File: src/rtl/cpu_pkg.sv
// Shared CPU constants and the fetch queue entry type.
// Used by inst_fetch and fetch_fifo.
package cpu_pkg;
    localparam int              ADDR_W   = 12;
    localparam int              INSTR_W  = 16;
    localparam logic [ADDR_W-1:0] RESET_PC = 12'h000;

    typedef struct packed {
        logic [ADDR_W-1:0]  pc;
        logic [INSTR_W-1:0] instr;
    } fetch_entry_t;
endpackage

File: src/rtl/fetch_fifo.sv
// Prefetch queue of PC-tagged instruction words.
// Clear, or rst_n low, empties it at the next edge.
module fetch_fifo
    import cpu_pkg::*;
#(
    parameter int DEPTH = 2,
    parameter int CW    = $clog2(DEPTH) + 1
) (
    input  logic         clk,
    input  logic         rst_n,
    input  logic         push,
    input  logic         pop,
    input  logic         clear,
    input  fetch_entry_t din,
    output logic [CW-1:0] count,
    output fetch_entry_t head
);
    localparam int PW = CW - 1;

    fetch_entry_t    mem [DEPTH];
    logic [CW-1:0]   wr_ptr, rd_ptr;

    // Pointers carry one extra wrap bit so full and empty are distinct.
    assign count = wr_ptr - rd_ptr;
    assign head  = mem[rd_ptr[PW-1:0]];

    always_ff @(posedge clk) begin
        if (!rst_n || clear) begin
            wr_ptr <= '0;
            rd_ptr <= '0;
        end else begin
            if (push) wr_ptr <= wr_ptr + 1'b1;
            if (pop)  rd_ptr <= rd_ptr + 1'b1;
        end
    end

    always_ff @(posedge clk) begin
        if (push) mem[wr_ptr[PW-1:0]] <= din;
    end
endmodule

File: src/rtl/inst_fetch.sv
// Instruction fetch: drives instmem, queues PC-tagged words, hands them to decode.
// Optional perf counters enabled by defining FETCH_PERF_EN.
module inst_fetch
    import cpu_pkg::*;
#(
    parameter int                FQ_DEPTH = 2,
    parameter logic [ADDR_W-1:0] RST_PC   = RESET_PC
) (
    input  logic               clk,
    input  logic               rst_n,
    output logic [ADDR_W-1:0]  addIM,
    input  logic [INSTR_W-1:0] outIM,
    input  logic               halt,
    input  logic               branch_en,
    input  logic [ADDR_W-1:0]  branch_addr,
    output logic               ir_valid,
    input  logic               ir_ready,
    output logic [INSTR_W-1:0] ir_data,
    output logic [ADDR_W-1:0]  ir_pc
`ifdef FETCH_PERF_EN
    ,
    output logic [15:0]        perf_fetch,
    output logic [15:0]        perf_stall
`endif
);
    localparam int CW = $clog2(FQ_DEPTH) + 1;

    logic [ADDR_W-1:0] pc, req_pc;
    logic              req_vld;
    logic [CW-1:0]     count, occ;
    logic              fire, issue, push;
    fetch_entry_t      head, din;

    assign addIM    = pc;
    assign ir_valid = (count != '0);
    assign fire     = ir_valid & ir_ready;
    assign ir_data  = ir_valid ? head.instr : '0;
    assign ir_pc    = ir_valid ? head.pc    : '0;

    // A slot freed by this cycle's pop counts as available, which keeps
    // a two-entry queue streaming one word per cycle without overflow.
    assign occ   = count - CW'(fire) + CW'(req_vld);
    assign issue = !halt && !branch_en && (occ < CW'(FQ_DEPTH));
    assign push  = req_vld && !branch_en;
    assign din   = '{pc: req_pc, instr: outIM};

    fetch_fifo #(.DEPTH(FQ_DEPTH), .CW(CW)) u_fifo (
        .clk   (clk),
        .rst_n (rst_n),
        .push  (push),
        .pop   (fire),
        .clear (branch_en),
        .din   (din),
        .count (count),
        .head  (head)
    );

    always_ff @(posedge clk) begin
        if (!rst_n) begin
            pc      <= RST_PC;
            req_pc  <= '0;
            req_vld <= 1'b0;
        end else if (branch_en) begin
            pc      <= branch_addr;
            req_vld <= 1'b0;
        end else begin
            req_vld <= issue;
            if (issue) begin
                req_pc <= pc;
                pc     <= pc + 1'b1;
            end
        end
    end

`ifdef FETCH_PERF_EN
    always_ff @(posedge clk) begin
        if (!rst_n) begin
            perf_fetch <= '0;
            perf_stall <= '0;
        end else begin
            if (fire && perf_fetch != 16'hFFFF)
                perf_fetch <= perf_fetch + 1'b1;
            if (ir_valid && !ir_ready && perf_stall != 16'hFFFF)
                perf_stall <= perf_stall + 1'b1;
        end
    end
`endif
endmodule

File: config.mk
export PLATFORM = ihp-sg13g2
export DESIGN_NAME = inst_fetch
export DESIGN_NICKNAME = d
export VERILOG_FILES = /design/src/rtl/cpu_pkg.sv /design/src/rtl/fetch_fifo.sv /design/src/rtl/inst_fetch.sv
export SDC_FILE = /design/constraint.sdc
export NUM_CORES = 1
export LEC_CHECK = 0
export CAP_MARGIN = 25
export CORE_ASPECT_RATIO = 0.7
export CORE_MARGIN = 24
export CORE_UTILIZATION = 56
export CTS_CLUSTER_DIAMETER = 30
export DETAILED_ROUTE_END_ITERATION = 12
export DONT_BUFFER_PORTS = 1
export PLACE_DENSITY = 0.9
export SYNTH_ARGS = -nofsm -noshare
export SYNTH_HDL_FRONTEND = slang
export SYNTH_SLANG_ARGS = --single-unit
File: constraint.sdc
create_clock -name clk -period 1.5 [get_ports clk]
set_input_delay 0.225 -clock clk [delete_from_list [all_inputs] [get_ports clk]]
set_output_delay 0.225 -clock clk [all_outputs]
set_load 0.02 [all_outputs]
==> out/metrics.yaml, run 1 <==
logic_synthesis:
  ys_warn_count: 1
  synth_area_leader_cell: "dfrbpq_1"
  syn_area_per_cell_um2: 18.72
  seq_area_frac_synth_pct: 54.89
  yosys_register_bits: 86
  ys.flop_type: "dfrbpq_1"
  synth_top_area_share_pct: 54.89
  netlist_area_um2: 7675
  synth_common_cells: "86 x dfrbpq_1, 58 x mux2_1, 53 x a21oi_1"
  ys_types: 29
  post-synth-top-count-cell: "dfrbpq_1"
  syn_inst: 410
  netlist_top_cells_area: "dfrbpq_1 55%, mux2_1 14%, a21oi_1 6.3%"
setup_path:
  end_kind: "output port"
  critPathKind: "flop to output port"
  cp_data_arrival_time_ns: 1.22
  cp_max_fo: 8
  cp_data_required_time_ns: 1.27
  worstSetupStartpointType: "flop"
timing:
  drv_fanout: 1
  fmax_mhz: 694.0
  maxSlewHeadroom_pct: 89.48
  maxSlewViolCount: 0
  setup_viol: 0
  rsz0062_at_grt: "yes"
  finalWorstSetupSlack_ns: 0.05900
  fin_hold_ws_ns: 0.02142
  worst_pin_slew_ns: 0.2638
  fin_skew_ns: 0.007375
  min_period_ns: 1.441
  finalCritPeriodShare_pct: 96.07
  final_hold_viol_count: 0
  fin_setup_tns_ns: 0
grt:
  grt_pass1_wl_um: 23380
  grt-ovfl-total: 0
  grt_use_total_pct: 7.507
  grt_pass1_vias: 3349
  antenna_found_initial: 0
  grt_max_degree: 19
route:
  first_pass_iters: 4
  drtIter0Drc: 227
  vias: 3308
  wl_per_cell_um: 26.99
  wirelength_um: 15360
  remaining_drc_errors: 0
  vias_per_cell: 5.814
  ant_nets: 0
clock_network:
  tritoncts: "done"
  cts-buffers-inserted: 17
  htreeDepth: 4
  root_buffer: "buf_8"
  clk_path_buf_depth: 2
  cts.sinks: 86
  clock_latency_ns: 0.29
  path_clk_slew_ns: 0.03
die:
  coreArea_um2: 13200
  die_w_um: 187.9
  tap_cells: 0
  rows: 25
  die_h_um: 145.9
  pin_count: 74
  die_area_um2: 27430
  start_util_pct: 58.14
layout:
  diodes: 0
  fin_nets: 594
  syn2layout_area_growth_pct: 25.79
  drive_above_1_share_pct: 12.13
  final_cell_area_um2: 9654
pwr:
  vdd_drop_max_v: 0.006311
  p_per_area_nw_per_um2: 635.4
  leakagePower_nw: 294.6
placement:
  post-dp-hpwl_um: 11300
  postPlaceCellArea_um2: 8524
  gp_congestion: 0.5206
  io_buffers: 0
  dpl_worst_slack_ns: 0.02025
status:
  status: "finished with violations"
  violations: "max-fanout violations"
run:
  cap_violations: 0
hold_path:
  hp-class: "primary input to flop"
where the power goes:
group	switching [W]	internal (W)
logic	0.000193	0.000199
registers	0.0000745	0.00334
clock network	0.000717	0.00161
flip-flops by register name, indices dropped and copies added, names as in the netlist, named ones only:
name           count
addIM             12
req_pc            12
req_vld            1
u_fifo.mem        56
u_fifo.rd_ptr      2
u_fifo.wr_ptr      2
cells in the final DEF (no fill, tap or decap), drive strengths merged, types with 3 or more instances in the layout:
master  instances
inv            18
nand2          20
nor2b          32
tiehi          86
or2             4
a21oi          55
mux2           58
and2            3
nor4            4
xor2            3
o21ai          14
and4            7
nand2b         18
nand3           4
nor2           41
dfrbpq         86
nor3            4
buf            93
nand4           5
xnor2           8
per-stage QoR:
step	total power, W	util [%]	instances
2_1_floorplan	0.003707	-	495
5_1_grt	0.006316	73.14	569
3_3_place_gp	0.003765	64.58	521
6_report	0.006135	73.14	569
3_5_place_dp	0.003788	64.58	521
4_1_cts	0.006130	71.09	555
layer usage:
| metal | share of wire [%] | routed length [um] | vias to the layer above | GRT usage (%) |
|---|---|---|---|---|
| Metal1 | - | - | 1693 | - |
| Metal2 | 53 | 8123 | 1511 | 19.33 |
| Metal3 | 44 | 6726 | 104 | 11.58 |
| Metal4 | 3.3 | 507 | 0 | 0.03243 |
| Metal5 | 0 | 0 | - | 0 |
cell type report:
class	count	area, um^2
inverter	8	43.55
multi-input combinational	285	3237
clock inverter	10	54.43
sequential	86	4222
clock buffer	17	749.3
fill	528	3545
timing repair buffer	77	723.9
tie	86	624.2
cells by family after synthesis:
group | count (synthesis) | share of synthesized area, %
buffers and inverters | 38 | 3.877
AO/OA/AOI/OAI | 71 | 8.628
flip-flops | 86 | 54.89
multiplexers | 58 | 13.71
XOR/XNOR | 11 | 2.080
other | 1 | 0.09456
AND/OR/NAND/NOR | 145 | 16.71
worst paths after layout:
check             slack, ns  cells past startpoint                 to         startpoint
setup / recovery       0.06                      6         ir_data[4]   u_fifo.wr_ptr[1]
hold / removal         0.02                      2           addIM[1]              rst_n
setup reg to reg       0.07                      9           addIM[8]   u_fifo.wr_ptr[1]
hold reg to reg        0.31                      1  u_fifo.mem[0][16]  u_fifo.mem[0][16]
what timing repair did:
action,4_1_cts,5_1_grt
hold endpoints to repair,0,1
cloned,0,0
resized for setup,1,38
pin swaps,1,5
endpoints found under the setup margin,31,47
hold buffers,0,1
setup buffers,7,13
critical path, stage by stage (launching register included):
cell and delay (ns):
dfrbpq_2 0.19, xor2_1 0.16, buf_2 0.13, nor2b_2 0.05, buf_8 0.10, buf_4 0.10, nor2_1 0.19
Note: power is estimated with default switching activity, not from simulation.
==> inputs of run 2 (changes only) <==
Settings changed: SYNTH_HIERARCHICAL from default to 1.
==> out/metrics.yaml, run 2 <==
status:
  status: "finished with violations"
  violations: "max-fanout violations"
clock_network:
  clk_path_buf_depth: 2  # unchanged
  cts-buffers-inserted: 17  # unchanged
  clock_latency_ns: 0.29  # about the same
  tritoncts: "done"
  cts.sinks: 86  # unchanged
  path_clk_slew_ns: 0.03  # about the same
  root_buffer: "buf_8"
  htreeDepth: 4  # unchanged
layout:
  drive_above_1_share_pct: 15.80  # +3.7 points
  layout.cells.non_filler: 500  # -12%
  layout_commonest_cell: "mux2_1"
  syn2layout_area_growth_pct: 21.65
  n_fill_cell: 556  # +5.3%
  diodes: 0  # unchanged
  final_cell_area_um2: 9524  # -1.4%
  post-route-util_pct: 71.41  # -1.7 points
  fin_nets: 525  # -12%
  largest_reg_flops: 56  # unchanged
  final_cell_mix: "100 x mux2_1, 86 x tiehi, 82 x dfrbpq_1"
setup_path:
  slowest_stage: "dfrbpq_2"
  worstSetupStartpointType: "flop"
  path_cells: "buf_2 -> xor2_1 -> nor2_2 -> buf_8 -> buf_8 -> nor2b_1 -> buf_2"
  cp_data_required_time_ns: 1.27  # about the same
  cp_data_arrival_time_ns: 1.22  # about the same
  max_stage_delay_ns: 0.19  # about the same
  crit_buf_inv: 4  # +1
  crit_family: "buffers and inverters"
  end_kind: "output port"
  cp_max_fo: 8  # unchanged
  critPathKind: "flop to output port"
logic_synthesis:
  synth_area_leader_cell: "dfrbpq_1"
  syn_inst: 351  # -14%
  seq_area_frac_synth_pct: 53.81  # -1.1 points
  ys_types: 31  # +6.9%
  ys_warn_count: 4  # +3
  synth_common_cells: "100 x mux2_1, 86 x dfrbpq_1, 36 x nor2b_1"
  synth_top_area_share_pct: 53.81  # -1.1 points
  netlist_top_cells_area: "dfrbpq_1 54%, mux2_1 23%, nor2b_1 4.2%"
  netlist_area_um2: 7829  # +2.0%
  ys.flop_type: "dfrbpq_1"
  syn_area_per_cell_um2: 22.31  # +19%
  post-synth-top-count-cell: "mux2_1"
  yosys_register_bits: 86  # unchanged
timing:
  fmax_mhz: 691.9  # -0.30%
  final_hold_viol_count: 0  # unchanged
  fin_skew_ns: 0.003614  # -0.003762 ns
  finalWorstSetupSlack_ns: 0.05468  # -0.004312 ns
  worst_pin_slew_ns: 0.2583  # -0.005470 ns
  min_period_ns: 1.445  # +0.004312 ns
  drv_fanout: 1  # unchanged
  maxSlewViolCount: 0  # unchanged
  setup_viol: 0  # unchanged
  finalCritPeriodShare_pct: 96.35  # +0.29 points
  rsz0062_at_grt: "yes"
  maxSlewHeadroom_pct: 89.70  # +0.22 points
pwr:
  intPower_w: 0.005190  # +0.78%
  leakagePower_nw: 311.0  # +5.6%
  p_per_area_nw_per_um2: 643.1  # +1.2%
  vdd_drop_max_v: 0.02658  # +320%
  p_comb_share_pct: 6.6  # +0.2 points
  p_sw_share_pct: 15.26  # -0.79 points
  pwr-share-seq_pct: 55.3  # -0.3 points
  clockPowerShare_pct: 38.1  # about the same
  p_switching_w: 0.0009347  # -5.1%
grt:
  grt_use_total_pct: 6.887  # -0.62 points
  grt_pass1_vias: 3053  # -8.8%
  grtUsagemetal2_pct: 17.06  # -2.3 points
  grt_pass1_wl_um: 21370  # -8.6%
  grt-busiest-layer: "Metal2"
  grt_use_metal4_pct: 0.08032  # +0.048 points
  antenna_found_initial: 0  # unchanged
  grt.metal3_usage_pct: 11.09  # -0.49 points
  grt-ovfl-total: 0  # unchanged
  grt_max_degree: 27  # +8
die:
  tap_cells: 0  # unchanged
  coreArea_um2: 13340  # +1.0%
  die_area_um2: 27820  # +1.4%
  pin_count: 74  # unchanged
  start_util_pct: 58.71  # +0.56 points
  die_h_um: 146.9  # +0.67%
  rows: 25  # unchanged
  die_w_um: 189.3  # +0.74%
route:
  ant_nets: 0  # unchanged
  wl_per_cell_um: 27.82  # +3.1%
  remaining_drc_errors: 0  # unchanged
  vias_per_cell: 5.600  # -3.7%
  vias: 2800  # -15%
  drtIter0Drc: 257  # +13%
  first_pass_iters: 4  # unchanged
  wirelength_um: 13910  # -9.4%
hold_path:
  hp-class: "primary input to flop"
placement:
  dpl.cell_count: 456  # -12%
  postPlaceCellArea_um2: 8410  # -1.3%
  post-dp-hpwl_um: 10270  # -9.1%
  gp_congestion: 0.5220  # +0.27%
  io_buffers: 0  # unchanged
  dpl_worst_slack_ns: -0.02588  # -0.04613 ns
run:
  cap_violations: 0  # unchanged
run 2: changes by cell type in the layout (fill, tap and decap cells not counted), sizes merged, moves of 12 or more:
cell    delta
a21oi     -48
mux2      +43
buf       -18
nor2      -25
nand2b    -12
nand2     -16
run 2: stage by stage:
stage	hold WS, ns	setup TNS [ns]	total power [W]
6_report	0.01929	0	0.006125
5_1_grt	0.002963	-0.2602	0.006306
4_1_cts	0.01420	0	0.006128
3_5_place_dp	0.3112	-0.09406	0.003762
3_3_place_gp	0.3077	0	0.003744
2_1_floorplan	0.2986	0	0.003709
run 2: final cells by class:
| class | instances | area [um^2] | share of cell area, % |
|---|---|---|---|
| Clock inverter | 10 | 54.43 | 0.5715 |
| Multi-Input combinational cell | 237 | 3268 | 34.31 |
| Inverter | 5 | 29.03 | 0.3048 |
| Clock buffer | 17 | 749.3 | 7.868 |
| Tie cell | 86 | 624.2 | 6.554 |
| Timing Repair Buffer | 59 | 578.8 | 6.077 |
| Sequential cell | 86 | 4220 | 44.31 |
run 2: power groups by stage:
stage	registers (W)	logic [W]	clock network [W]
final	0.00339	0.000404	0.00233
after global routing	0.00340	0.000440	0.00247
after CTS	0.00339	0.000371	0.00237
after detailed placement	0.00341	0.000349	0
after global placement	0.00340	0.000341	0
after floorplan	0.00340	0.000309	0
run 2: worst reg2reg max path, stage by stage (launching register included):
cell	delay, ns
dfrbpq_2	0.19
xnor2_1	0.10
xnor2_1	0.16
buf_1	0.10
buf_1	0.08
nand2_1	0.06
mux2_2	0.16
nand3_1	0.09
buf_2	0.14
mux2_1	0.17
and2_1	0.07
run 2: timing repair:
item,4_1_cts,5_1_grt
hold buffers,0,1
hold endpoints to repair,0,2
pin swaps,4,6
endpoints found under the setup margin,37,41
setup buffers,10,6
resized for setup,18,21
run 2: cells by family after synthesis:
kind of cell | Yosys count | synth area share (%)
AOI/OAI and AO/OA | 19 | 2.317
xor gates and xnor gates | 12 | 2.225
buffers and inverters | 26 | 5.377
DFF | 86 | 53.81
muxes | 101 | 23.43
other | 2 | 0.1854
and+or+nand+nor | 105 | 12.65
run 2: path summary, 6_finish.rpt:
check	to	cells past startpoint	start	slack, ns
hold reg to reg	u_fifo/mem[1][22]	1	u_fifo/mem[1][22]	0.31
setup reg to reg	req_pc[0]	10	u_fifo/wr_ptr[1]	0.07
hold / removal	addIM[0]	2	rst_n	0.02
setup / recovery	ir_pc[4]	7	u_fifo/rd_ptr[0]	0.05
run 2: routing by layer:
layer	part of all wire (%)	wire length, um
Metal2	52	7251
Metal3	44	6154
Metal4	3.6	503
Metal5	0	0
==> inputs of run 3 (changes only) <==
Settings changed: PLACE_DENSITY 0.9 to 0.78, SYNTH_HIERARCHICAL 1 to default.
Clock period 1.5 ns to 1.25 ns, I/O delays scaled along.
==> out/metrics.yaml, run 3 (same netlist as run 1, synthesis figures left out) <==
grt:
  grt_max_degree: 19  # -30%
  grt_pass1_wl_um: 23990  # +12%
  grt_pass1_vias: 3545  # +16%
  grt-ovfl-total: 0  # unchanged
  grt_use_total_pct: 7.645  # +0.76 points
  antenna_found_initial: 0  # unchanged
setup_path:
  critPathKind: "flop to flop"
  path_cells: "xor2_1 -> buf_2 -> buf_2 -> o21ai_1 -> a22oi_1 -> buf_1 -> and2_2 -> buf_2 -> nor4_2 -> nor4_2"
  cp_data_required_time_ns: 1.41  # +0.14 ns
  crit_top_cell: "buf_2"
  end_kind: "flop"
  cp_data_arrival_time_ns: 1.60  # +0.38 ns
  cp_max_fo: 6  # -2
  slowest_stage: "dfrbpq_2"
  worstSetupStartpointType: "flop"
  rr_worst_depth: 10  # unchanged
  max_stage_delay_ns: 0.19  # about the same
pwr:
  p_switching_w: 0.001278  # +37%
  pwr-share-seq_pct: 54.0  # -1.3 points
  vdd_drop_max_v: 0.006453  # -76%
  p_sw_share_pct: 16.85  # +1.6 points
  leakagePower_nw: 254.2  # -18%
  intPower_w: 0.006308  # +22%
  power.total_w: 0.007587  # +24%
  p_comb_share_pct: 7.9  # +1.3 points
  p_per_area_nw_per_um2: 690.7  # +7.4%
  clockPowerShare_pct: 38.1  # about the same
route:
  vias: 3567  # +27%
  first_pass_iters: 5  # +1
  ant_nets: 0  # unchanged
  wirelength_um: 16960  # +22%
  wl_per_cell_um: 27.45  # -1.3%
  vias_per_cell: 5.772  # +3.1%
  remaining_drc_errors: 0  # unchanged
  wl_metal2_um: 9191  # +27%
  wl_metal3_um: 7013  # +14%
  drtIter0Drc: 263  # +2.3%
  routed-wl-metal4_um: 757  # +50%
timing:
  finalCritPeriodShare_pct: 115.5
  fin_skew_ns: 0.009550  # +0.005936 ns
  rsz0062_at_grt: "yes"
  min_period_ns: 1.443
  maxSlewHeadroom_pct: 89.81  # +0.11 points
  fin_hold_ws_ns: 0.02042  # +0.001128 ns
  drv_fanout: 1  # unchanged
  finalWorstSetupSlack_ns: -0.1934  # -0.2481 ns
  setup_viol: 55  # +55
  worst_pin_slew_ns: 0.2556  # -0.002695 ns
  fmax_mhz: 692.8
  maxSlewViolCount: 0  # unchanged
  final_hold_viol_count: 0  # unchanged
clock_network:
  clk_path_buf_depth: 2  # unchanged
  cts-buffers-inserted: 17  # unchanged
  root_buffer: "buf_8"
  cts.sinks: 86  # unchanged
  tritoncts: "done"
  path_clk_slew_ns: 0.03  # about the same
  htreeDepth: 4  # unchanged
  clock_latency_ns: 0.30  # about the same
placement:
  postPlaceCellArea_um2: 8809  # +4.7%
  post-dp-hpwl_um: 10910  # +6.2%
  io_buffers: 0  # unchanged
  gp_congestion: 0.5063  # -3.0%
  dpl.cell_count: 550  # +21%
die:
  rows: 25  # unchanged
  die_h_um: 145.9  # -0.67%
  die_area_um2: 27430  # -1.4%
  die_w_um: 187.9  # -0.74%
  tap_cells: 0  # unchanged
  coreArea_um2: 13200  # -1.0%
  start_util_pct: 58.14  # -0.56 points
  pin_count: 74  # unchanged
layout:
  diodes: 0  # unchanged
  syn2layout_area_growth_pct: 43.12
  final_cell_mix: "86 x tiehi, 81 x dfrbpq_1, 58 x mux2_1"
  seq_area_um2: 4222  # about the same
  fin_nets: 638  # +22%
  layout.cells.non_filler: 618  # +24%
  multiInputGateArea_um2: 3364  # +2.9%
  layout_commonest_cell: "tiehi"
  n_fill_cell: 409  # -26%
  post-route-util_pct: 83.22  # +12 points
  drive_above_1_share_pct: 21.36  # +5.6 points
  largest_reg_flops: 56  # unchanged
  final_cell_area_um2: 10980  # +15%
run:
  cap_violations: 0  # unchanged
hold_path:
  hp-class: "primary input to flop"
  hold_depth: 2  # unchanged
status:
  violations: "max-fanout violations, negative setup slack"
  status: "finished with violations"
-- run 3: cell count changes in the layout (fill, tap and decap cells not counted), moves of 14 or more --
| cell | delta |
|---|---|
| nor2b_1 | +14 |
| buf_1 | +25 |
| nor2_2 | +27 |
| mux2_1 | -42 |
| a21oi_1 | +38 |
| buf_8 | +32 |
| nor2b_2 | -20 |
| dlygate4sd3_1 | +14 |
-- run 3: area by class of cell --
cell class                 instances  share of cell area [%]
multi-input combinational        285                   30.62
clock buffer                      22                   7.152
timing repair buffer             121                   17.20
tie                               86                   5.682
sequential                        86                   38.44
clock inverter                    10                  0.4955
inverter                           8                  0.4129
-- run 3: metrics by stage --
stage / worst slack (ns) / TNS, ns
global placement: -0.02995 / -0.2298
detailed placement: -0.1007 / -1.799
floorplan: -0.06469 / -0.7023
CTS: -0.1286 / -4.475
global route: -0.2777 / -13.02
finish: -0.1934 / -7.981
-- run 3: final timing paths --
kind / startpoint / end / slack (ns)
worst max-delay path: u_fifo.rd_ptr[1] / addIM[11] / -0.19
worst max register to register: u_fifo.rd_ptr[1] / addIM[11] / -0.19
worst min register to register: req_pc[5] / req_pc[5] / 0.31
worst min-delay path: rst_n / addIM[4] / 0.02
-- run 3: worst max-delay path: cells and delay by family (launching register included) --
family                 cells  cell delay (ns)
XOR/XNOR                   1             0.13
AO/OA/AOI/OAI              2             0.27
flip-flops                 1             0.19
buffers and inverters      4             0.42
AND/OR/NAND/NOR            3             0.30
-- run 3: power by group through the flow --
stage	logic, W	clock network (W)	registers (W)
2_1_floorplan	0.000353	0	0.00410
3_3_place_gp	0.000423	0	0.00411
3_5_place_dp	0.000435	0	0.00412
4_1_cts	0.000509	0.00291	0.00409
5_1_grt	0.000657	0.00302	0.00411
6_report	0.000602	0.00289	0.00409
-- run 3: repair_timing --
action,in CTS,in global routing
endpoints found under the hold margin,9,15
pin swaps,38,20
setup buffers,14,9
resized for setup,61,52
hold buffers,3,12
setup endpoints to repair,53,57
gates cloned,0,0
-- run 3: metal layers --
layer	vias to the layer above	share of wire, %	global-route usage [%]
Metal1	1789	-	-
Metal4	0	4.5	0.2594
Metal2	1640	54	19.24
Metal3	138	41	11.96
Metal5	-	0	0
